[src/rtl/bcd_countdown_timer_pkg.sv]
// Shared types and constants for the BCD countdown timer.
// State encodings, BCD limits and a nibble-validity helper.
package bcd_countdown_timer_pkg;

    typedef enum logic [1:0] {
        IDLE  = 2'd0,
        RUN   = 2'd1,
        PAUSE = 2'd2,
        ALARM = 2'd3
    } state_t;

    localparam logic [3:0] DIGIT_MAX = 4'h9;
    localparam logic [7:0] SEC_MAX   = 8'h59;

    function automatic logic bcd_ok(input logic [7:0] v);
        return (v[7:4] <= DIGIT_MAX) && (v[3:0] <= DIGIT_MAX);
    endfunction

endpackage

[src/rtl/bcd_countdown_timer_if.sv]
// Control/status bundle between the watch controller and the countdown timer.
// The controller drives strobes and presets; the timer returns count and status.
interface bcd_countdown_timer_if;
    logic       tick;
    logic       load;
    logic [7:0] preset_min;
    logic [7:0] preset_sec;
    logic       start;
    logic       stop;
    logic [7:0] min;
    logic [7:0] sec;
    logic       running;
    logic       done;
    logic       alarm;

    modport master (
        output tick, load, preset_min, preset_sec, start, stop,
        input  min, sec, running, done, alarm
    );

    modport slave (
        input  tick, load, preset_min, preset_sec, start, stop,
        output min, sec, running, done, alarm
    );
endinterface

[src/rtl/bcd_countdown_timer_down.sv]
// Two-digit packed-BCD down counter with wrap value and ripple borrow.
// bout is combinational so a borrow reaches the next digit pair in one cycle.
module bcd_down_counter #(
    parameter logic [7:0] WRAPVAL = 8'h59
) (
    input  logic       clk,
    input  logic       reset,
    input  logic       bin,
    input  logic       load,
    input  logic [7:0] din,
    output logic [7:0] data,
    output logic       bout
);

    assign bout = bin && (data == 8'h00);

    always_ff @(posedge clk) begin
        if (reset) begin
            data <= 8'h00;
        end else if (load) begin
            data <= din;
        end else if (bin) begin
            if (data == 8'h00)
                data <= WRAPVAL;
            else if (data[3:0] == 4'h0)
                data <= {data[7:4] - 4'd1, 4'h9};
            else
                data <= {data[7:4], data[3:0] - 4'd1};
        end
    end

endmodule

[src/rtl/bcd_countdown_timer.sv]
// MM:SS countdown timer: FSM, preset validation, zero detect and alarm timeout.
// Decrements once per tick while running; raises alarm on reaching 00:00.
module bcd_countdown_timer
    import bcd_countdown_timer_pkg::*;
#(
    parameter logic [7:0] MAX_MIN     = 8'h99,
    parameter int         ALARM_TICKS = 10
) (
    input  logic                 clk,
    input  logic                 reset,
    bcd_countdown_timer_if.slave bus
);

    localparam logic [7:0] ALARM_LAST = 8'(ALARM_TICKS - 1);

    state_t     state;
    logic [7:0] alarm_cnt;
    logic [7:0] min_q;
    logic [7:0] sec_q;
    logic       sec_borrow;
    logic       min_borrow;
    logic       preset_ok;
    logic       load_ok;
    logic       nonzero;
    logic       at_one;
    logic       dec;

    assign preset_ok = bcd_ok(bus.preset_min) && bcd_ok(bus.preset_sec)
                    && (bus.preset_sec <= SEC_MAX)
                    && (bus.preset_min <= MAX_MIN);

    // stop outranks load; load is never honoured while running
    assign load_ok = bus.load && !bus.stop && (state != RUN) && preset_ok;
    assign nonzero = (min_q != 8'h00) || (sec_q != 8'h00);
    assign at_one  = (min_q == 8'h00) && (sec_q == 8'h01);
    assign dec     = (state == RUN) && bus.tick && !bus.stop && nonzero;

    bcd_down_counter #(.WRAPVAL(SEC_MAX)) u_sec (
        .clk   (clk),
        .reset (reset),
        .bin   (dec),
        .load  (load_ok),
        .din   (bus.preset_sec),
        .data  (sec_q),
        .bout  (sec_borrow)
    );

    bcd_down_counter #(.WRAPVAL(8'h99)) u_min (
        .clk   (clk),
        .reset (reset),
        .bin   (sec_borrow),
        .load  (load_ok),
        .din   (bus.preset_min),
        .data  (min_q),
        .bout  (min_borrow)
    );

    assign bus.min = min_q;
    assign bus.sec = sec_q;

    always_ff @(posedge clk) begin
        if (reset) begin
            state       <= IDLE;
            alarm_cnt   <= 8'd0;
            bus.running <= 1'b0;
            bus.done    <= 1'b0;
            bus.alarm   <= 1'b0;
        end else begin
            bus.done <= 1'b0;
            if (bus.stop) begin
                if (state == RUN) begin
                    state       <= PAUSE;
                    bus.running <= 1'b0;
                end else if (state == ALARM) begin
                    state     <= IDLE;
                    bus.alarm <= 1'b0;
                end
            end else if (bus.load && state != RUN) begin
                if (preset_ok) begin
                    state       <= IDLE;
                    bus.alarm   <= 1'b0;
                    bus.running <= 1'b0;
                end
            end else if (bus.start && (state == IDLE || state == PAUSE)
                         && nonzero) begin
                state       <= RUN;
                bus.running <= 1'b1;
            end else if (bus.tick) begin
                if (state == RUN && at_one) begin
                    state       <= ALARM;
                    bus.done    <= 1'b1;
                    bus.alarm   <= 1'b1;
                    bus.running <= 1'b0;
                    alarm_cnt   <= 8'd0;
                end else if (state == ALARM) begin
                    if (alarm_cnt == ALARM_LAST) begin
                        state     <= IDLE;
                        bus.alarm <= 1'b0;
                    end else begin
                        alarm_cnt <= alarm_cnt + 8'd1;
                    end
                end
            end
        end
    end

endmodule

[src/flat_wrapper.sv]
// flat-port wrapper written by rule: the top's interface ports become plain ports
module bcd_countdown_timer_flat import bcd_countdown_timer_pkg::*;
#(
    parameter logic [7:0] MAX_MIN     = 8'h99,
    parameter int         ALARM_TICKS = 10
)
  (clk, reset, bus_tick, bus_load, bus_preset_min, bus_preset_sec, bus_start, bus_stop, bus_min, bus_sec, bus_running, bus_done, bus_alarm);
  bcd_countdown_timer_if bus_i ();
  input  logic clk;
  input  logic reset;
  input wire logic [$bits(bus_i.tick)-1:0] bus_tick;
  input wire logic [$bits(bus_i.load)-1:0] bus_load;
  input wire logic [$bits(bus_i.preset_min)-1:0] bus_preset_min;
  input wire logic [$bits(bus_i.preset_sec)-1:0] bus_preset_sec;
  input wire logic [$bits(bus_i.start)-1:0] bus_start;
  input wire logic [$bits(bus_i.stop)-1:0] bus_stop;
  output wire logic [$bits(bus_i.min)-1:0] bus_min;
  output wire logic [$bits(bus_i.sec)-1:0] bus_sec;
  output wire logic [$bits(bus_i.running)-1:0] bus_running;
  output wire logic [$bits(bus_i.done)-1:0] bus_done;
  output wire logic [$bits(bus_i.alarm)-1:0] bus_alarm;
  assign bus_i.tick = bus_tick;
  assign bus_i.load = bus_load;
  assign bus_i.preset_min = bus_preset_min;
  assign bus_i.preset_sec = bus_preset_sec;
  assign bus_i.start = bus_start;
  assign bus_i.stop = bus_stop;
  assign bus_min = bus_i.min;
  assign bus_sec = bus_i.sec;
  assign bus_running = bus_i.running;
  assign bus_done = bus_i.done;
  assign bus_alarm = bus_i.alarm;
  bcd_countdown_timer #(.MAX_MIN(MAX_MIN), .ALARM_TICKS(ALARM_TICKS)) u_core (.clk(clk), .reset(reset), .bus(bus_i));
endmodule
[config.mk]
export PLATFORM = ihp-sg13g2
export DESIGN_NAME = bcd_countdown_timer_flat
export DESIGN_NICKNAME = d
export VERILOG_FILES = /design/src/rtl/bcd_countdown_timer_pkg.sv /design/src/rtl/bcd_countdown_timer_if.sv /design/src/rtl/bcd_countdown_timer_down.sv /design/src/rtl/bcd_countdown_timer.sv /design/src/flat_wrapper.sv
export SDC_FILE = /design/constraint.sdc
export NUM_CORES = 1
export LEC_CHECK = 0
export BUFFER_PORTS_ARGS = -buffer_cell sg13g2_buf_2
export CAP_MARGIN = 15
export CORE_MARGIN = 24
export CORE_UTILIZATION = 45
export DETAILED_ROUTE_END_ITERATION = 10
export PLACE_DENSITY_LB_ADDON = 0.3
export REMOVE_ABC_BUFFERS = 1
export SETUP_SLACK_MARGIN = 0.4
export SYNTH_ARGS = -nofsm -noshare
export SYNTH_HDL_FRONTEND = slang
export SYNTH_SLANG_ARGS = --single-unit
[constraint.sdc]
create_clock -name clk -period 1.96 [get_ports clk]
set_clock_uncertainty 0.15 [all_clocks]
set_input_delay 0.294 -clock clk [delete_from_list [all_inputs] [get_ports clk]]
set_output_delay 0.294 -clock clk [all_outputs]
set_load 0.02 [all_outputs]
[ihp-sg13g2_excerpts/config.mk]
# From ihp-sg13g2/config.mk (excerpt)
# The design's config.mk overrides what is set with ?=.
export DONT_USE_CELLS += \
sg13g2_lgcp_1 \
sg13g2_sighold \
sg13g2_slgcp_1 \
sg13g2_dfrbp_2
export MIN_ROUTING_LAYER    ?= Metal2
export MAX_ROUTING_LAYER    ?= Metal5
[ihp-sg13g2_excerpts/tech.lef]
# From ihp-sg13g2/lef/sg13g2_tech.lef (excerpt)
LAYER Metal2
  TYPE ROUTING ;
  DIRECTION VERTICAL ;
  PITCH 0.48 ;
  WIDTH 0.20 ;
END Metal2
LAYER Metal3
  TYPE ROUTING ;
  DIRECTION HORIZONTAL ;
  PITCH 0.42 ;
  WIDTH 0.20 ;
END Metal3
LAYER Metal4
  TYPE ROUTING ;
  DIRECTION VERTICAL ;
  PITCH 0.48 ;
  WIDTH 0.20 ;
END Metal4
LAYER Metal5
  TYPE ROUTING ;
  DIRECTION HORIZONTAL ;
  PITCH 0.42 ;
  WIDTH 0.20 ;
END Metal5
# From ihp-sg13g2/lef/sg13g2_stdcell.lef (excerpt)
SITE CoreSite
  CLASS CORE ;
  SIZE 0.48 BY 3.78 ;
END CoreSite
[ihp-sg13g2_excerpts/setRC.tcl]
# From ihp-sg13g2/setRC.tcl (excerpt)
# Resistance in kohm and capacitance in pF, per um of wire. Final timing uses extracted values instead.
set_layer_rc -layer Metal2 -resistance 2.53519E-03 -capacitance 1.69121E-04
set_layer_rc -layer Metal3 -resistance 1.54329E-03 -capacitance 1.82832E-04
set_layer_rc -layer Metal4 -resistance 6.31424E-04 -capacitance 1.66454E-04
set_layer_rc -layer Metal5 -resistance 6.84051E-04 -capacitance 8.57431E-05
set_wire_rc -signal -resistance 2.07259E-03 -capacitance 1.73072E-04
set_wire_rc -clock -resistance 2.48603E-03 -capacitance 1.44812E-04
[ihp-sg13g2_excerpts/cells.lib]
/* Parts of the Liberty data used for synthesis and timing (excerpt, values as in the source).
   Cells: for some kinds of gate, the type with the most instances after synthesis of run 1. Some
   cells of the worst setup path after layout of run 1 are included. Delay tables are given for some
   arcs of that path, cut to the rows and columns near its slews and loads. Of an arc's conditions,
   only those that set its delay on the path are kept. Further tables are examples, with their first
   few index points only. Other cells, attributes and tables are omitted. */
/* ihp-sg13g2/lib/sg13g2_stdcell_typ_1p20V_25C.lib */
library (sg13g2_stdcell_typ_1p20V_25C) {
  delay_model : table_lookup;
  capacitive_load_unit (1,pf);
  leakage_power_unit : "1pW";
  time_unit : "1ns";
  voltage_unit : "1V";
  nom_temperature : 25;
  nom_voltage : 1.2;
  operating_conditions (sg13g2_stdcell_typ_1p20V_25C) {
    process : 1;
    temperature : 25;
    voltage : 1.2;
  }
  lu_table_template (TIMING_DELAY_7x7ds1) {
    variable_1 : input_net_transition;
    variable_2 : total_output_net_capacitance;
  }
  power_lut_template (passive_POWER_7x1ds1) {
    variable_1 : input_transition_time;
  }
  cell (sg13g2_a21o_1) {
    area : 12.7008;
    pin (X) {
      direction : "output";
      function : "((A1*A2)+B1)";
      timing () {
        related_pin : "A2";
        timing_sense : positive_unate;
        timing_type : combinational;
        when : "!B1";
        cell_fall (TIMING_DELAY_7x7ds1) {
          index_1 ("0.0186, 0.0966, 0.174");
          index_2 ("0.001, 0.0234");
          values ( \
            "0.100553, 0.165033", \
            "0.131804, 0.196942", \
            "0.153553, 0.220067" \
          );
        }
      }
    }
    pin (A1) {
      direction : "input";
      capacitance : 0.00271758;
      rise_capacitance : 0.00270998;
      fall_capacitance : 0.00272519;
    }
    pin (A2) {
      direction : "input";
      capacitance : 0.00280734;
      rise_capacitance : 0.00285139;
      fall_capacitance : 0.00276328;
    }
    pin (B1) {
      direction : "input";
      capacitance : 0.00263163;
      rise_capacitance : 0.00269596;
      fall_capacitance : 0.00256731;
    }
  }
  cell (sg13g2_a21oi_1) {
    area : 9.072;
    cell_leakage_power : 114.477;
    pin (Y) {
      direction : "output";
      function : "!((A1*A2)+B1)";
    }
    pin (A1) {
      direction : "input";
      capacitance : 0.00301392;
      rise_capacitance : 0.00298592;
      fall_capacitance : 0.00304192;
    }
    pin (A2) {
      direction : "input";
      capacitance : 0.00304949;
      rise_capacitance : 0.00309582;
      fall_capacitance : 0.00300316;
    }
    pin (B1) {
      direction : "input";
      capacitance : 0.00287829;
      rise_capacitance : 0.0029488;
      fall_capacitance : 0.00280779;
    }
  }
  cell (sg13g2_and4_1) {
    area : 14.5152;
    pin (X) {
      direction : "output";
      function : "(A*B*C*D)";
      timing () {
        related_pin : "B";
        timing_sense : positive_unate;
        timing_type : combinational;
        cell_rise (TIMING_DELAY_7x7ds1) {
          index_1 ("0.0186, 0.0966, 0.174");
          index_2 ("0.001, 0.0234");
          values ( \
            "0.127583, 0.210797", \
            "0.157046, 0.240545", \
            "0.18056, 0.26552" \
          );
        }
      }
    }
    pin (A) {
      direction : "input";
      capacitance : 0.00236977;
      rise_capacitance : 0.0023564;
      fall_capacitance : 0.00238314;
    }
    pin (B) {
      direction : "input";
      capacitance : 0.00249579;
      rise_capacitance : 0.00253026;
      fall_capacitance : 0.00246131;
    }
    pin (C) {
      direction : "input";
      capacitance : 0.00249119;
      rise_capacitance : 0.00253497;
      fall_capacitance : 0.00244741;
    }
    pin (D) {
      direction : "input";
      capacitance : 0.00249915;
      rise_capacitance : 0.00255237;
      fall_capacitance : 0.00244592;
    }
  }
  cell (sg13g2_buf_2) {
    area : 9.072;
    pin (X) {
      direction : "output";
      function : "A";
      timing () {
        related_pin : "A";
        timing_sense : positive_unate;
        timing_type : combinational;
        cell_rise (TIMING_DELAY_7x7ds1) {
          index_1 ("0.0186, 0.0966, 0.174");
          index_2 ("0.001, 0.0468, 0.078");
          values ( \
            "0.0560683, 0.126202, 0.169967", \
            "0.0935084, 0.164723, 0.20844", \
            "0.117733, 0.190429, 0.234213" \
          );
        }
      }
    }
    pin (A) {
      direction : "input";
      capacitance : 0.00261926;
      rise_capacitance : 0.002663;
      fall_capacitance : 0.00257552;
    }
  }
  cell (sg13g2_dfrbpq_1) {
    area : 48.9888;
    cell_leakage_power : 510.516;
    pin (Q) {
      direction : "output";
      function : "IQ";
      timing () {
        related_pin : "CLK";
        timing_sense : non_unate;
        timing_type : rising_edge;
        cell_fall (TIMING_DELAY_7x7ds1) {
          index_1 ("0.0186, 0.0966");
          index_2 ("0.001, 0.0234, 0.039, 0.0648");
          values ( \
            "0.154285, 0.209118, 0.243731, 0.300859", \
            "0.191894, 0.246853, 0.281603, 0.338701" \
          );
        }
      }
    }
    pin (CLK) {
      direction : "input";
      capacitance : 0.00276968;
      rise_capacitance : 0.00296935;
      fall_capacitance : 0.00253673;
      internal_power () {
        rise_power (passive_POWER_7x1ds1) {
          index_1 ("0.0186, 0.0966, 0.174");
          values ( \
            "0.0110468, 0.0106605, 0.0106869" \
          );
        }
      }
    }
    pin (D) {
      direction : "input";
      capacitance : 0.00141962;
      rise_capacitance : 0.00140953;
      fall_capacitance : 0.00142972;
    }
    pin (RESET_B) {
      direction : "input";
      capacitance : 0.00508666;
      rise_capacitance : 0.00509659;
      fall_capacitance : 0.00507838;
    }
    ff (IQ,IQN) {
      clear : "RESET_B'";
      clocked_on : "CLK";
      next_state : "D";
    }
  }
  cell (sg13g2_nand2_1) {
    area : 7.2576;
    cell_leakage_power : 81.2456;
    pin (Y) {
      direction : "output";
      function : "!(A*B)";
    }
    pin (A) {
      direction : "input";
      capacitance : 0.00288593;
      rise_capacitance : 0.00292764;
      fall_capacitance : 0.00284422;
    }
    pin (B) {
      direction : "input";
      capacitance : 0.00297812;
      rise_capacitance : 0.00309603;
      fall_capacitance : 0.0028602;
    }
  }
  cell (sg13g2_nor2_1) {
    area : 7.2576;
    cell_leakage_power : 82.9235;
    pin (Y) {
      direction : "output";
      function : "!(A+B)";
    }
    pin (A) {
      direction : "input";
      capacitance : 0.00304068;
      rise_capacitance : 0.00301218;
      fall_capacitance : 0.00306918;
    }
    pin (B) {
      direction : "input";
      capacitance : 0.00291906;
      rise_capacitance : 0.00299277;
      fall_capacitance : 0.00284534;
    }
  }
  cell (sg13g2_nor4_2) {
    area : 21.7728;
    pin (Y) {
      direction : "output";
      function : "!(A+B+C+D)";
      timing () {
        related_pin : "A";
        timing_sense : negative_unate;
        timing_type : combinational;
        cell_rise (TIMING_DELAY_7x7ds1) {
          index_1 ("0.0186, 0.0966, 0.174");
          index_2 ("0.001, 0.0468");
          values ( \
            "0.111204, 0.386114", \
            "0.13666, 0.41212", \
            "0.153314, 0.431654" \
          );
        }
      }
    }
    pin (A) {
      direction : "input";
      capacitance : 0.00575888;
      rise_capacitance : 0.00569235;
      fall_capacitance : 0.0058254;
    }
    pin (B) {
      direction : "input";
      capacitance : 0.00571716;
      rise_capacitance : 0.00569981;
      fall_capacitance : 0.0057345;
    }
    pin (C) {
      direction : "input";
      capacitance : 0.00567206;
      rise_capacitance : 0.00570015;
      fall_capacitance : 0.00564397;
    }
    pin (D) {
      direction : "input";
      capacitance : 0.00553397;
      rise_capacitance : 0.00571868;
      fall_capacitance : 0.00534926;
    }
  }
  cell (sg13g2_o21ai_1) {
    area : 9.072;
    cell_leakage_power : 126.64;
    pin (Y) {
      direction : "output";
      function : "!((A1+A2)*B1)";
      timing () {
        related_pin : "A1";
        timing_sense : negative_unate;
        timing_type : combinational;
        cell_fall (TIMING_DELAY_7x7ds1) {
          index_1 ("0.0186, 0.0966");
          index_2 ("0.001, 0.0234");
          values ( \
            "0.0463427, 0.141384", \
            "0.0732122, 0.176555" \
          );
        }
      }
    }
    pin (A1) {
      direction : "input";
      capacitance : 0.00337155;
      rise_capacitance : 0.00346418;
      fall_capacitance : 0.00327892;
    }
    pin (A2) {
      direction : "input";
      capacitance : 0.0033406;
      rise_capacitance : 0.00352754;
      fall_capacitance : 0.00315366;
    }
    pin (B1) {
      direction : "input";
      capacitance : 0.00320963;
      rise_capacitance : 0.00329962;
      fall_capacitance : 0.00311964;
    }
  }
}
* After elaboration in Yosys (flattened, before gate mapping)
Cells that the tools add are included.
Word-level totals: output and inout bits 19, bits of input ports 22, flip-flop bits (word level) 29, word-level logic and storage cells 121
Operators by class: equal/unequal tests 13, magnitude comparators 6, muxes and demuxes 38, reduce and logical (&&, ||, !) cells 46, bitwise operators 4, add/subtract/negate cells 5
Operators by type and width (number):
- $mux W8 | 11
- $mux W2 | 10
- $logic_and A1 B1 Y1 | 17
- $mux W1 | 17
- $le A4 B4 Y1 const B | 4
- $logic_not A8 Y1 | 2
- $reduce_bool A8 Y1 | 2
- $sub A4 B1 Y4 const B | 4
- $reduce_bool A3 Y1 | 4
- $reduce_bool A4 Y1 | 3
- $reduce_bool A5 Y1 | 2
- $add A8 B1 Y8 const B | 1
- $eq A8 B1 Y1 const B | 1
- $eq A8 B4 Y1 const B | 1
- $le A8 B7 Y1 const B | 1
- $le A8 B8 Y1 const B | 1
- $logic_not A4 Y1 | 2
- $ne A2 B1 Y1 const B | 4
- $reduce_and A7 Y1 | 1
- $ne A3 B2 Y1 const B | 2
- $reduce_and A6 Y1 | 1
- $reduce_bool A2 Y1 | 3
- $reduce_and A5 Y1 | 1
- $reduce_or A5 Y1 | 1
- other kinds (10) | 16

* Depth between registers and ports, before layout
Gate-level depths: netlist of run 1.
word-level depth 8, mapped depth 8, gate-level depth less buffers 6

* Cells and area by module
A second synthesis of run 1 with hierarchy kept.
Unflattened totals: cells, all modules 253, area total of the unflattened synthesis 3588.8 µm²
By module, submodules not included:
- bcd_countdown_timer | area each 1747.2 µm², cells an instance 128, sequential area each 636.9 µm², instances 1
- bcd_down_counter at u_core.u_min | area each 981.6 µm², cells an instance 68, sequential area each 391.9 µm², instances 1
- bcd_down_counter at u_core.u_sec | area each 860.0 µm², cells an instance 57, sequential area each 391.9 µm², instances 1

* Worst setup path before layout of run 1
No wires, ideal clock.
kind register -> register, from register u_core.u_sec.data[0], to register u_core.alarm_cnt[4], path slack 0.481 ns, cell stages (with the launch flop) 8, setup time 0.122 ns, path buffers 1, data required time 1.688 ns, data arrival time 1.207 ns, cells stage by stage dfrbpq_1 > buf_8 > nor4_2 > and4_1 > o21ai_1 > o21ai_1 > o21ai_1 > mux2_1
On the way: longest elaborated chain between the ends 5, elaborated cells between the ends (all ways) 11, those cells by class eq/ne: 2; mux: 1; bitwise: 1; reduce/logical: 7
RTL lines:
- from (decl) | RTL line bcd_countdown_timer_down.sv:11 | output logic [7:0] data,
- from (signal assigned) | RTL line bcd_countdown_timer_down.sv:21 | data <= din;
- from (signal assigned) | RTL line bcd_countdown_timer_down.sv:26 | data <= {data[7:4] - 4'd1, 4'h9};
- from (signal assigned) | RTL line bcd_countdown_timer_down.sv:28 | data <= {data[7:4], data[3:0] - 4'd1};
- $eq A8 B1 Y1 / $reduce_bool A8 Y1 (equally long branches) | RTL line bcd_countdown_timer.sv:35, bcd_countdown_timer.sv:34
- $logic_and A1 B1 Y1 / $logic_or A1 B1 Y1 (equally long branches) | RTL line bcd_countdown_timer.sv:35, bcd_countdown_timer.sv:34
- $logic_and A1 B1 Y1, on equally long branches | RTL line bcd_countdown_timer.sv:89, bcd_countdown_timer.sv:85
- $ne A2 B1 Y1 (no source line), or another cell as far along
- $reduce_and A6 Y1 (no source line)
- to (signal assigned) | RTL line bcd_countdown_timer.sv:100 | alarm_cnt <= alarm_cnt + 8'd1;
- to (decl) | RTL line bcd_countdown_timer.sv:17 | logic [7:0] alarm_cnt;
Parallel ways exist; a longest one is shown, timed or not. A chain may end at the register's enable or synchronous reset.

* Final worst setup path of run 1
from register u_core.u_min.data[6], to register u_core.alarm_cnt[3]
On the way: longest elaborated chain between the ends 5, elaborated cells between the ends (all ways) 11, those cells by class eq/ne: 1; mux: 1; bitwise: 1; reduce/logical: 8
RTL lines (RTL line):
- from (decl) | bcd_countdown_timer_down.sv:11
- from (signal assigned) | bcd_countdown_timer_down.sv:21
- from (signal assigned) | bcd_countdown_timer_down.sv:26
- from (signal assigned) | bcd_countdown_timer_down.sv:28
- $logic_not A8 Y1 / $reduce_bool A8 Y1 (equally long branches) | bcd_countdown_timer.sv:35, bcd_countdown_timer.sv:34
- $logic_and A1 B1 Y1 / $logic_or A1 B1 Y1 (equally long branches) | bcd_countdown_timer.sv:35, bcd_countdown_timer.sv:34
- $logic_and A1 B1 Y1, on equally long branches | bcd_countdown_timer.sv:89, bcd_countdown_timer.sv:85
- $ne A2 B1 Y1 (no source line), or another cell as far along
- $reduce_and A6 Y1 (no source line)
Parallel ways exist; a longest one is shown, timed or not.

* Cells and area after synthesis of run 1, for the excerpt's cell types
Instances and area:
- dfrbpq_1 | number 29, area of all instances 1420.7 µm²
- a21oi_1 | number 28, area of all instances 254.0 µm²
- o21ai_1 | number 28, area of all instances 254.0 µm²
- nor2_1 | number 16, area of all instances 116.1 µm²
- nand2_1 | number 14, area of all instances 101.6 µm²
- a21o_1 | number 8, area of all instances 101.6 µm²
- and4_1 | number 5, area of all instances 72.6 µm²
- nor4_2 | number 4, area of all instances 87.1 µm²
- types not in the excerpt (22) | number 97, area of all instances 977.9 µm²
- all cells | number 229, area of all instances 3385.6 µm²

* Worst setup path after layout of run 1, arc by arc
With extracted wires. A load is pins plus wire; the timer also models wire resistance, so a delay can differ from the table's value at that load.
Launch: kind register -> register, clock arrival at the launching flip-flop 0.2205 ns
Arc by arc:
- dfrbpq_1 | pins CLK -> Q, transitions rise -> fall, wire delay to the input 0.0000 ns, slew at the input 0.0364 ns, load 0.0242 pF, cell delay 0.2193 ns, arrival at the output 0.4398 ns
- nor4_2 | pins A -> Y, transitions fall -> rise, wire delay to the input 0.0003 ns, slew at the input 0.0800 ns, load 0.0087 pF, cell delay 0.1776 ns, arrival at the output 0.6177 ns
- buf_1 | pins A -> X, transitions rise -> rise, wire delay to the input 0.0001 ns, slew at the input 0.1381 ns, load 0.0085 pF, cell delay 0.1165 ns, arrival at the output 0.7342 ns
- and4_1 | pins B -> X, transitions rise -> rise, wire delay to the input 0.0001 ns, slew at the input 0.0467 ns, load 0.0141 pF, cell delay 0.1869 ns, arrival at the output 0.9213 ns
- o21ai_1 | pins A1 -> Y, transitions rise -> fall, wire delay to the input 0.0002 ns, slew at the input 0.0813 ns, load 0.0087 pF, cell delay 0.1029 ns, arrival at the output 1.0244 ns
- o21ai_1 | pins A2 -> Y, transitions fall -> rise, wire delay to the input 0.0001 ns, slew at the input 0.0725 ns, load 0.0050 pF, cell delay 0.1081 ns, arrival at the output 1.1326 ns
- buf_2 | pins A -> X, transitions rise -> rise, wire delay to the input 0.0000 ns, slew at the input 0.0905 ns, load 0.0241 pF, cell delay 0.1263 ns, arrival at the output 1.2589 ns
- o21ai_1 | pins B1 -> Y, transitions rise -> fall, wire delay to the input 0.0002 ns, slew at the input 0.0602 ns, load 0.0050 pF, cell delay 0.0604 ns, arrival at the output 1.3194 ns
- a21o_1 | pins A2 -> X, transitions fall -> fall, wire delay to the input 0.0000 ns, slew at the input 0.0528 ns, load 0.0026 pF, cell delay 0.1190 ns, arrival at the output 1.4384 ns
At the end point: data arrival time 1.4384 ns, data required time 1.9201 ns, path slack 0.4817 ns

==> out/qor.csv, run 1 <==
metric;value;unit
critPathBufInv;2;
clk_pin_slew;0.04;ns
hold_class;in2reg;
drt.antenna.violating_nets;0;
mostFrequentLayoutCells;44 x buf_2, 29 x dfrbpq_1, 29 x tiehi;
synth_seq_area_share;42.0;%
cp_data_required_time;1.92;ns
syn_inst;229;
nWellTaps;0;
num_rows;22;
ys_warn_count;1;
powerDensity;295;nW/µm²
cts_sinks;29;
outcome;finished, final reports clean;
cts-buffers-inserted;9;
fp.dieArea;18200;µm²
r2r_start;u_core.u_min.data[6];
dp_hpwl;5600;µm
track_usage;5.63;%
post-route-drc-count;0;
p_leak;0.200;µW
overflow;0;
synth_cell_type_count;30;
max-slew-margin-rel;86.1;%
die_w;135;µm
routed_via_density;5.70;
worstReg2RegEnd;u_core.alarm_cnt[3];
crit_fanout;5;
cpMaxStageDelayCell;dfrbpq_1;
drive_gt1_share;20.4;%
dieHeight;135;µm
cts_buffer_depth;2;
gp_congestion;0.517;
ff2ff_path_depth;8;
max_clock_freq;0.676;GHz
finalHoldViolations;0;
total_power;1240;µW
setup_viol;0;
crit_top_cell;o21ai_1;
hold_start;bus_preset_sec[4];
wl_per_cell;22.3;µm
yosysTopAreaCell;dfrbpq_1;
port-buffer-count;40;
fin_crit_sh;75.4;%
first_pass_iters;4;
grt_antenna_before_repair;0;
path_delay_family;compound AO/OA/AOI/OAI gates;
postCtsHoldBufs;0;
root_buffer;buf_4;
worst-setup-path-type;reg2reg;
ys.flop_type;dfrbpq_1;
maxCapViolations;0;
vias;1818;
holdPathEnd;u_core.u_sec.data[4];
grt_max_degree;9;
worst_setup_path_start_kind;flip-flop;
drt-total-wl;7100;µm
grt_pass1_wl;11100;µm
end_kind;flip-flop;
finalMaxSlewViolations;0;
start_util;47.1;%
cts_tree;done;
synthTopCellsByArea;dfrbpq_1 42%, a21oi_1 7.5%, o21ai_1 7.5%, nor3_1 3.5%, nor2_1 3.4%;
arrival;1.44;ns
critPathMaxStageDelay;0.22;ns
clk_latency;0.22;ns
min_period;1.48;ns
netlist_area;3390;µm²
ys_seq_elements;29;
cts.htree.levels;3;
rsz0062_at_grt;yes;
ir_drop;2.20;mV
syn_area_per_cell;14.8;µm²
drt-initial-drc-count;98;
whs_path_depth;3;
setup_tns;0;ns
netlist.area_leader.share;42.0;%
core_area;7190;µm²
n_antenna_cell;0;
final_common_cell;buf_2;
grt_pass1_vias;1855;
final_net_count;340;
drv_fanout;0;
worstMarginPinSlew;0.347;ns
area_growth;23.8;%
r2r_slack;0.48;ns
crit_chain;nor4_2 -> buf_1 -> and4_1 -> o21ai_1 -> o21ai_1 -> buf_2 -> o21ai_1 -> a21o_1;
io_pins;41;
## per-stage QoR
stage	worst slack [ns]	utilization, %	instance area [µm²]	hold slack [ns]	instances
3_3_place_gp	0.300	55.2	3960	0.145	301
4_1_cts	0.431	57.6	4140	0.0747	316
3_5_place_dp	0.282	55.2	3960	0.151	301
6_report	0.482	58.4	4190	0.0900	319
2_1_floorplan	0.415	-	3510	0.135	248
5_1_grt	0.395	58.4	4190	0.0577	319
## cell families (layout without fill, tap and decap cells)
kind of cell	after synthesis	in the layout	share of synthesized area, %
other	1	29	0.214
AO/OA/AOI/OAI	68	68	19.5
buffers and inverters	17	79	3.70
XOR/XNOR	3	3	1.29
flip-flops	29	29	42.0
AND/OR/NAND/NOR	107	107	31.2
multiplexers	4	4	2.14
## worst max-delay path by stage
stage | startpoint | endpoint | slack (ns) | depth (start not counted)
2_1_floorplan | u_core.u_sec.data[0] | u_core.u_min.data[5] | 0.42 | 6
3_3_place_gp | bus_preset_sec[2] | u_core.u_sec.data[5] | 0.30 | 7
3_5_place_dp | bus_preset_min[6] | u_core.u_sec.data[5] | 0.28 | 7
4_1_cts | u_core.u_sec.data[4] | u_core.alarm_cnt[7] | 0.43 | 7
5_1_grt | u_core.state[0] | u_core.u_min.data[2] | 0.40 | 7
6_report | u_core.u_min.data[6] | u_core.alarm_cnt[3] | 0.48 | 8
## registers in the layout, indices dropped and copies added (netlist names)
name                flops
u_core.alarm_cnt        8
u_core.u_min.data       8
u_core.u_sec.data       8
u_core.state            2
u_core.bus.alarm        1
u_core.bus.done         1
u_core.bus.running      1
## where the power goes
group          internal (µW)  switching [µW]  total (µW)
sequential               811            6.93         818
combinational           41.8            57.5        99.4
clock                    172             147         319
## routing by layer
metal | vias to the layer above | GRT usage, % | wire length, µm
Metal3 | 29 | 9.21 | 3220
Metal2 | 789 | 13.8 | 3640
Metal4 | 2 | 0 | 192
Metal1 | 998 | - | -
Metal5 | - | 0 | 44
## timing repair
item | in CTS | in global routing
pin swaps | 2 | 3
resized for setup | 0 | 6
setup buffers | 3 | 3
endpoints found under the hold margin | 0 | 0
endpoints found under the setup margin | 7 | 15
## synth_stat cells, types with 6 or more instances
cell type   n
a21o_1      8
a21oi_1    28
and2_1      6
buf_1       8
dfrbpq_1   29
inv_1       8
nand2_1    14
nand2b_1    7
nand3_1     8
nor2_1     16
nor2b_1    11
nor3_1     13
nor4_1      6
o21ai_1    28
## worst register-to-register path: stages, from the launching register on
cell and delay, ns:
dfrbpq_1 0.22, nor4_2 0.18, buf_1 0.12, and4_1 0.19, o21ai_1 0.10, o21ai_1 0.11
buf_2 0.13, o21ai_1 0.06, a21o_1 0.12
## area by class of cell
cell class	count	area (µm²)
Multi-Input combinational cell	182	1860
Timing Repair Buffer	59	508
Inverter	8	43.5
Clock inverter	3	16.3
Fill cell	431	2990
Clock buffer	9	131
Tie cell	29	210
Sequential cell	29	1420
No activity file was read; power rests on OpenSTA's default activity.
==> run 2, diff against run 1 <==
--- a/config.mk
+++ b/config.mk
@@ -5,6 +5,7 @@
 export SDC_FILE = /design/constraint.sdc
 export NUM_CORES = 1
 export LEC_CHECK = 0
+export ABC_AREA = 1
 export BUFFER_PORTS_ARGS = -buffer_cell sg13g2_buf_2
 export CAP_MARGIN = 15
 export CORE_MARGIN = 24
==> constraint.sdc (replaced) <==
create_clock -name clk -period 1.3 [get_ports clk]
set_clock_uncertainty 0.15 [all_clocks]
set_input_delay 0.195 -clock clk [delete_from_list [all_inputs] [get_ports clk]]
set_output_delay 0.195 -clock clk [all_outputs]
set_load 0.02 [all_outputs]
==> run 2 against run 1 <==
Effect of this change: the run now ends with setup timing unresolved; design area grew 47%; synthesized area grew 4.2%; sequential power grew 50%; utilization grew 26 points; flip-flop and latch count is the same; register-to-register slack lost 0.68 ns; setup slack lost 0.68 ns; combinational power grew to 3.1 times the previous value; global-route usage grew 1.1 points; non-clock buffer count grew 90; count of clock-buffer cells in the layout is the same; critical path type unchanged; highest routed layer unchanged.
==> out/qor.csv, run 2 <==
metric;value;unit
drt-initial-drc-count;299;
gp_congestion;0.482;
drt.antenna.violating_nets;0;
rsz0062_at_grt;yes;
cts_tree;done;
synthTopCellsByCount;45 x nand2_1, 39 x inv_1, 37 x a21oi_1, 37 x nor2_1, 29 x dfrbpq_1;
worst-setup-path-type;reg2reg;
holdPathEnd;u_core.u_min.data[0];
top_regs;u_core.alarm_cnt (8), u_core.u_min.data (8), u_core.u_sec.data (8);
critPathBufInv;1;
ys_warn_count;1;
finalHoldViolations;0;
clk_pin_slew;0.04;ns
drive_gt1_share;37.4;%
hold_start;bus_preset_min[0];
powerDensity;331;nW/µm²
netlist.area_leader.share;40.3;%
ys_seq_elements;29;
netlist_area;3530;µm²
cts.htree.levels;3;
cp-startpoint;u_core.u_min.data[1];
fin_crit_sh;116;%
r2r_slack;-0.20;ns
finalMaxSlewViolations;0;
max_clock_freq;0.665;GHz
syn_area_per_cell;12.3;µm²
worstReg2RegEnd;u_core.u_min.data[7];
place_area;4670;µm²
setup_tns;-3.28;ns
syn_inst;286;
synth_cell_type_count;25;
start_util;48.0;%
crit_top_cell;nand2_2;
drv_fanout;0;
area_growth;74.8;%
grt_pass1_vias;2325;
nWellTaps;0;
cpMaxStageDelayCell;dfrbpq_2;
routed_via_density;5.72;
p_leak;0.146;µW
cp_data_required_time;1.24;ns
ff2ff_path_depth;11;
min_period;1.50;ns
critPathMaxStageDelay;0.21;ns
worst_setup_path_start_kind;flip-flop;
n_antenna_cell;0;
setup_ws;-0.203;ns
mostFrequentLayoutCells;72 x buf_1, 37 x inv_1, 37 x buf_2;
post-route-drc-count;0;
hold_class;in2reg;
clk_latency;0.23;ns
num_rows;22;
vias;2679;
setup_viol;28;
maxCapViolations;0;
r2r_start;u_core.u_min.data[1];
crit_fanout;5;
worstMarginPinSlew;0.264;ns
outcome;finished, violations left;
synth_most_common_cell;nand2_1;
port-buffer-count;40;
whs_path_depth;3;
ys.flop_type;dfrbpq_1;
path_delay_family;simple AND/OR/NAND/NOR gates;
final_common_cell;buf_1;
total_power;2040;µW
arrival;1.44;ns
dp.cells;426;
cts-buffers-inserted;9;
first_pass_iters;5;
grt_pass1_wl;13900;µm
grt_antenna_before_repair;0;
crit_chain;nor2_2 -> nand3_1 -> nor2_2 -> nand2_2 -> nand2_2 -> inv_4 -> nand2_2 -> nand2_2 -> nand2_2 -> nor2b_1 -> nor3_2;
yosysTopAreaCell;dfrbpq_1;
fp.dieArea;18600;µm²
max-slew-margin-rel;89.5;%
dp_hpwl;6540;µm
root_buffer;buf_4;
cts_sinks;29;
synth_seq_area_share;40.3;%
die_w;137;µm
end_kind;flip-flop;
fin_area;6170;µm²
instances_no_fill;468;
synthTopCellsByArea;dfrbpq_1 40%, a21oi_1 9.5%, nand2_1 9.3%, nor2_1 7.6%, inv_1 6.0%;
failed_checks;setup timing;
grt_max_degree;9;
ir_drop;4.01;mV
io_pins;41;
core_area;7340;µm²
track_usage;6.78;%
overflow;0;
drt-total-wl;11200;µm
wl_per_cell;24.0;µm
cts_buffer_depth;2;
final_net_count;489;
dieHeight;137;µm
[run 2: changes by cell type after synthesis, moves of 8 or more]
cell,previous run,this run
nor2_1,16,37
a21oi_1,28,37
o21ai_1,28,17
a21o_1,8,0
inv_1,8,39
nand2_1,14,45
nand3_1,8,19
[run 2: cell type report]
class                           count  area [µm²]
Clock buffer                        9         131
Tie cell                           29         210
Clock inverter                      3        16.3
Inverter                           42         269
Sequential cell                    29        1450
Multi-Input combinational cell    207        2070
Timing Repair Buffer              149        2020
Fill cell                         247        1180
[run 2: power breakdown]
group	internal (µW)	switching, µW
sequential	1230	6.72
clock	260	247
combinational	143	163
[run 2: worst reg2reg max path: stages, from the launching register on]
cell and delay (ns):
dfrbpq_2 0.21, nor2_2 0.06, nand3_1 0.15, nor2_2 0.15
nand2_2 0.10, nand2_2 0.07, inv_4 0.04, nand2_2 0.05
nand2_2 0.08, nand2_2 0.09, nor2b_1 0.08, nor3_2 0.13
[run 2: cell families after synthesis]
kind of cell,Yosys count,synth area share (%)
AO/OA/AOI/OAI,58,15.1
XOR/XNOR,8,3.29
buffers and inverters,49,8.28
flip-flops,29,40.3
other,1,0.206
AND/OR/NAND/NOR,141,32.9
[run 2: layer usage]
metal	vias up	global-route usage, %	routed length (µm)
Metal4	2	0.252	1540
Metal1	1281	-	-
Metal3	216	9.69	3920
Metal2	1180	18.2	5760
Metal5	-	0	1
[run 2: timing repair]
action	in CTS	in global routing
setup buffers	11	18
gates resized for setup	84	71
endpoints found under the hold margin	3	0
pin swaps	12	35
setup endpoints to repair	44	44
hold buffers	1	0
[run 2: stage by stage]
stage / util (%) / setup slack, ns / hold WS, ns
after CTS: 75.5 / -0.0680 / 0.0290
after floorplan: - / -0.435 / 0.0977
final: 84.0 / -0.203 / 0.0343
after global routing: 84.0 / -0.259 / 0.0288
after global placement: 63.6 / -0.0816 / 0.139
after detailed placement: 63.6 / -0.150 / 0.139
[run 2: worst max path at each step]
| stage | slack (ns) | cells past startpoint | to |
|---|---|---|---|
| final | -0.20 | 11 | u_core.u_min.data[7] |
| after global routing | -0.26 | 11 | u_core.u_min.data[7] |
| after CTS | -0.07 | 10 | u_core.state[0] |
| after detailed placement | -0.15 | 10 | u_core.u_min.data[7] |
| after global placement | -0.08 | 11 | u_core.u_sec.data[2] |
| after floorplan | -0.43 | 10 | u_core.u_sec.data[3] |
==> run 3, diff against run 2 <==
--- a/config.mk
+++ b/config.mk
@@ -8,7 +8,6 @@
 export ABC_AREA = 1
 export BUFFER_PORTS_ARGS = -buffer_cell sg13g2_buf_2
 export CAP_MARGIN = 15
-export CORE_MARGIN = 24
 export CORE_UTILIZATION = 45
 export DETAILED_ROUTE_END_ITERATION = 10
 export PLACE_DENSITY_LB_ADDON = 0.3
==> constraint.sdc (replaced) <==
create_clock -name clk -period 1.37 [get_ports clk]
set_clock_uncertainty 0.15 [all_clocks]
set_input_delay 0.2055 -clock clk [delete_from_list [all_inputs] [get_ports clk]]
set_output_delay 0.2055 -clock clk [all_outputs]
set_load 0.02 [all_outputs]
==> run 3 against run 2 <==
Effect of this change: the run still ends with setup timing unresolved; count of clock-buffer cells in the layout stayed put; hold slack worse by 0.011 ns; sequential share of layout area is 1.7 points higher; register-to-register slack better by 0.04 ns; first-iteration DRC count is 32% lower; final cell count is 2.6% lower.
==> out/qor.csv, run 3 (same netlist as run 2, synthesis figures left out) <==
metric;value;unit
io_pins;41;
die_w;124;µm
comb_power_share;13.8;%
n_antenna_cell;0;
whs_path_depth;2;
worst-setup-path-type;reg2reg;
track_usage;8.14;%
fp.dieArea;15300;µm²
outcome;finished, violations left;
fin_area;5720;µm²
hold_class;in2reg;
first_pass_iters;4;
metal4_length;1110;µm
cpMaxStageDelayCell;dfrbpq_1;
place_area;4450;µm²
wl_metal2;5180;µm
port-buffer-count;40;
cts_sinks;29;
critPathBufInv;2;
r2r_slack;-0.17;ns
path_delay_family;simple AND/OR/NAND/NOR gates;
grt_antenna_before_repair;0;
powerDensity;330;nW/µm²
min_period;1.54;ns
metal3RoutedLength;3600;µm
top_regs;u_core.alarm_cnt (8), u_core.u_min.data (8), u_core.u_sec.data (8);
crit_fanout;4;
dp_hpwl;5890;µm
area_growth;62.2;%
ff2ff_path_depth;10;
arrival;1.48;ns
swShare;19.2;%
power_switching;363;µW
final_common_cell;buf_2;
p_leak;0.174;µW
cts_tree;done;
worstReg2RegEnd;u_core.u_sec.data[6];
fin_crit_sh;112;%
cts_buffer_depth;2;
grt_pass1_vias;2301;
finalMaxSlewViolations;0;
drt.antenna.violating_nets;0;
drt-total-wl;9920;µm
crit_cells;10;
failed_checks;setup timing;
crit_chain;nor2_1 -> nand2_1 -> nor2_2 -> nand2_2 -> nand2_2 -> buf_2 -> o21ai_1 -> buf_2 -> o21ai_1 -> a21oi_2;
dieHeight;124;µm
vias;2545;
worst_setup_path_start_kind;flip-flop;
hold_start;reset;
max_clock_freq;0.651;GHz
nWellTaps;0;
maxCapViolations;0;
num_rows;23;
setup_ws;-0.165;ns
wl_per_cell;21.8;µm
finalHoldViolations;0;
final_net_count;477;
critPathMaxStageDelay;0.20;ns
worstMarginPinSlew;0.302;ns
clock_power_share;24.4;%
overflow;0;
place_ws;-0.0449;ns
rsz0062_at_grt;yes;
p_seq_share;61.8;%
root_buffer;buf_4;
holdPathEnd;u_core.alarm_cnt[5];
ir_drop;3.50;mV
clk_pin_slew;0.04;ns
clk_latency;0.22;ns
postCtsHoldBufs;0;
mostFrequentLayoutCells;56 x buf_2, 51 x buf_1, 36 x inv_1;
grt_max_degree;9;
drv_fanout;0;
start_util;46.2;%
routed_via_density;5.58;
gp_congestion;0.493;
cp_data_required_time;1.31;ns
end_kind;flip-flop;
drive_gt1_share;38.2;%
max-slew-margin-rel;88.0;%
core_area;7640;µm²
r2r_start;u_core.u_sec.data[2];
p_int;1530;µW
setup_viol;25;
post-route-drc-count;0;
cts-buffers-inserted;9;
cts.htree.levels;3;
drt-initial-drc-count;203;
grt_pass1_wl;14000;µm
[run 3: cell types whose count changed in the layout (fill, tap and decap cells not counted), sizes merged]
cell,change
dlygate4sd3,-1
buf,-11
[run 3: worst max-delay path by stage]
stage,to,startpoint,slack [ns]
2_1_floorplan,u_core.u_sec.data[3],u_core.state[1],-0.36
3_3_place_gp,u_core.u_min.data[7],u_core.u_sec.data[0],-0.02
3_5_place_dp,u_core.u_min.data[4],bus_preset_min[6],-0.04
4_1_cts,u_core.alarm_cnt[7],u_core.u_sec.data[5],0.009
5_1_grt,u_core.u_sec.data[6],u_core.u_sec.data[2],-0.25
6_report,u_core.u_sec.data[6],u_core.u_sec.data[2],-0.17
[run 3: power by group through the flow]
stage                     clock network, µW  logic [µW]  registers (µW)
final                                   461         260            1170
after global routing                    509         283            1170
after CTS                               468         213            1170
after detailed placement                  0         178            1180
after global placement                    0         177            1180
after floorplan                           0        95.3            1180
[run 3: metal layers]
layer   track usage (%)  share of wire, %
Metal4            0.245                11
Metal2             22.9                52
Metal3             11.0                36
Metal5                0              0.43
[run 3: metrics by stage]
step	util, %	hold WS, ns	TNS, ns	cells	power [µW]
floorplan	-	0.108	-4.81	307	1280
global placement	58.3	0.133	-0.0968	399	1350
detailed placement	58.3	0.138	-0.527	399	1350
CTS	68.7	0.0229	0	446	1850
global route	75.0	0.0210	-3.82	456	1960
finish	75.0	0.0231	-1.30	456	1890
[run 3: final cells by class]
cell class / count / area [µm²]
Multi-Input combinational cell: 207 / 2050
Clock buffer: 9 / 131
Clock inverter: 3 / 16.3
Tie cell: 29 / 210
Sequential cell: 29 / 1440
Timing Repair Buffer: 137 / 1620
Fill cell: 321 / 1910
Inverter: 42 / 259
[run 3: timing repair]
item	4_1_cts	5_1_grt
endpoints found under the hold margin	0	0
endpoints found under the setup margin	37	42
setup buffers	35	10
resized for setup	71	66
pin swaps	26	12
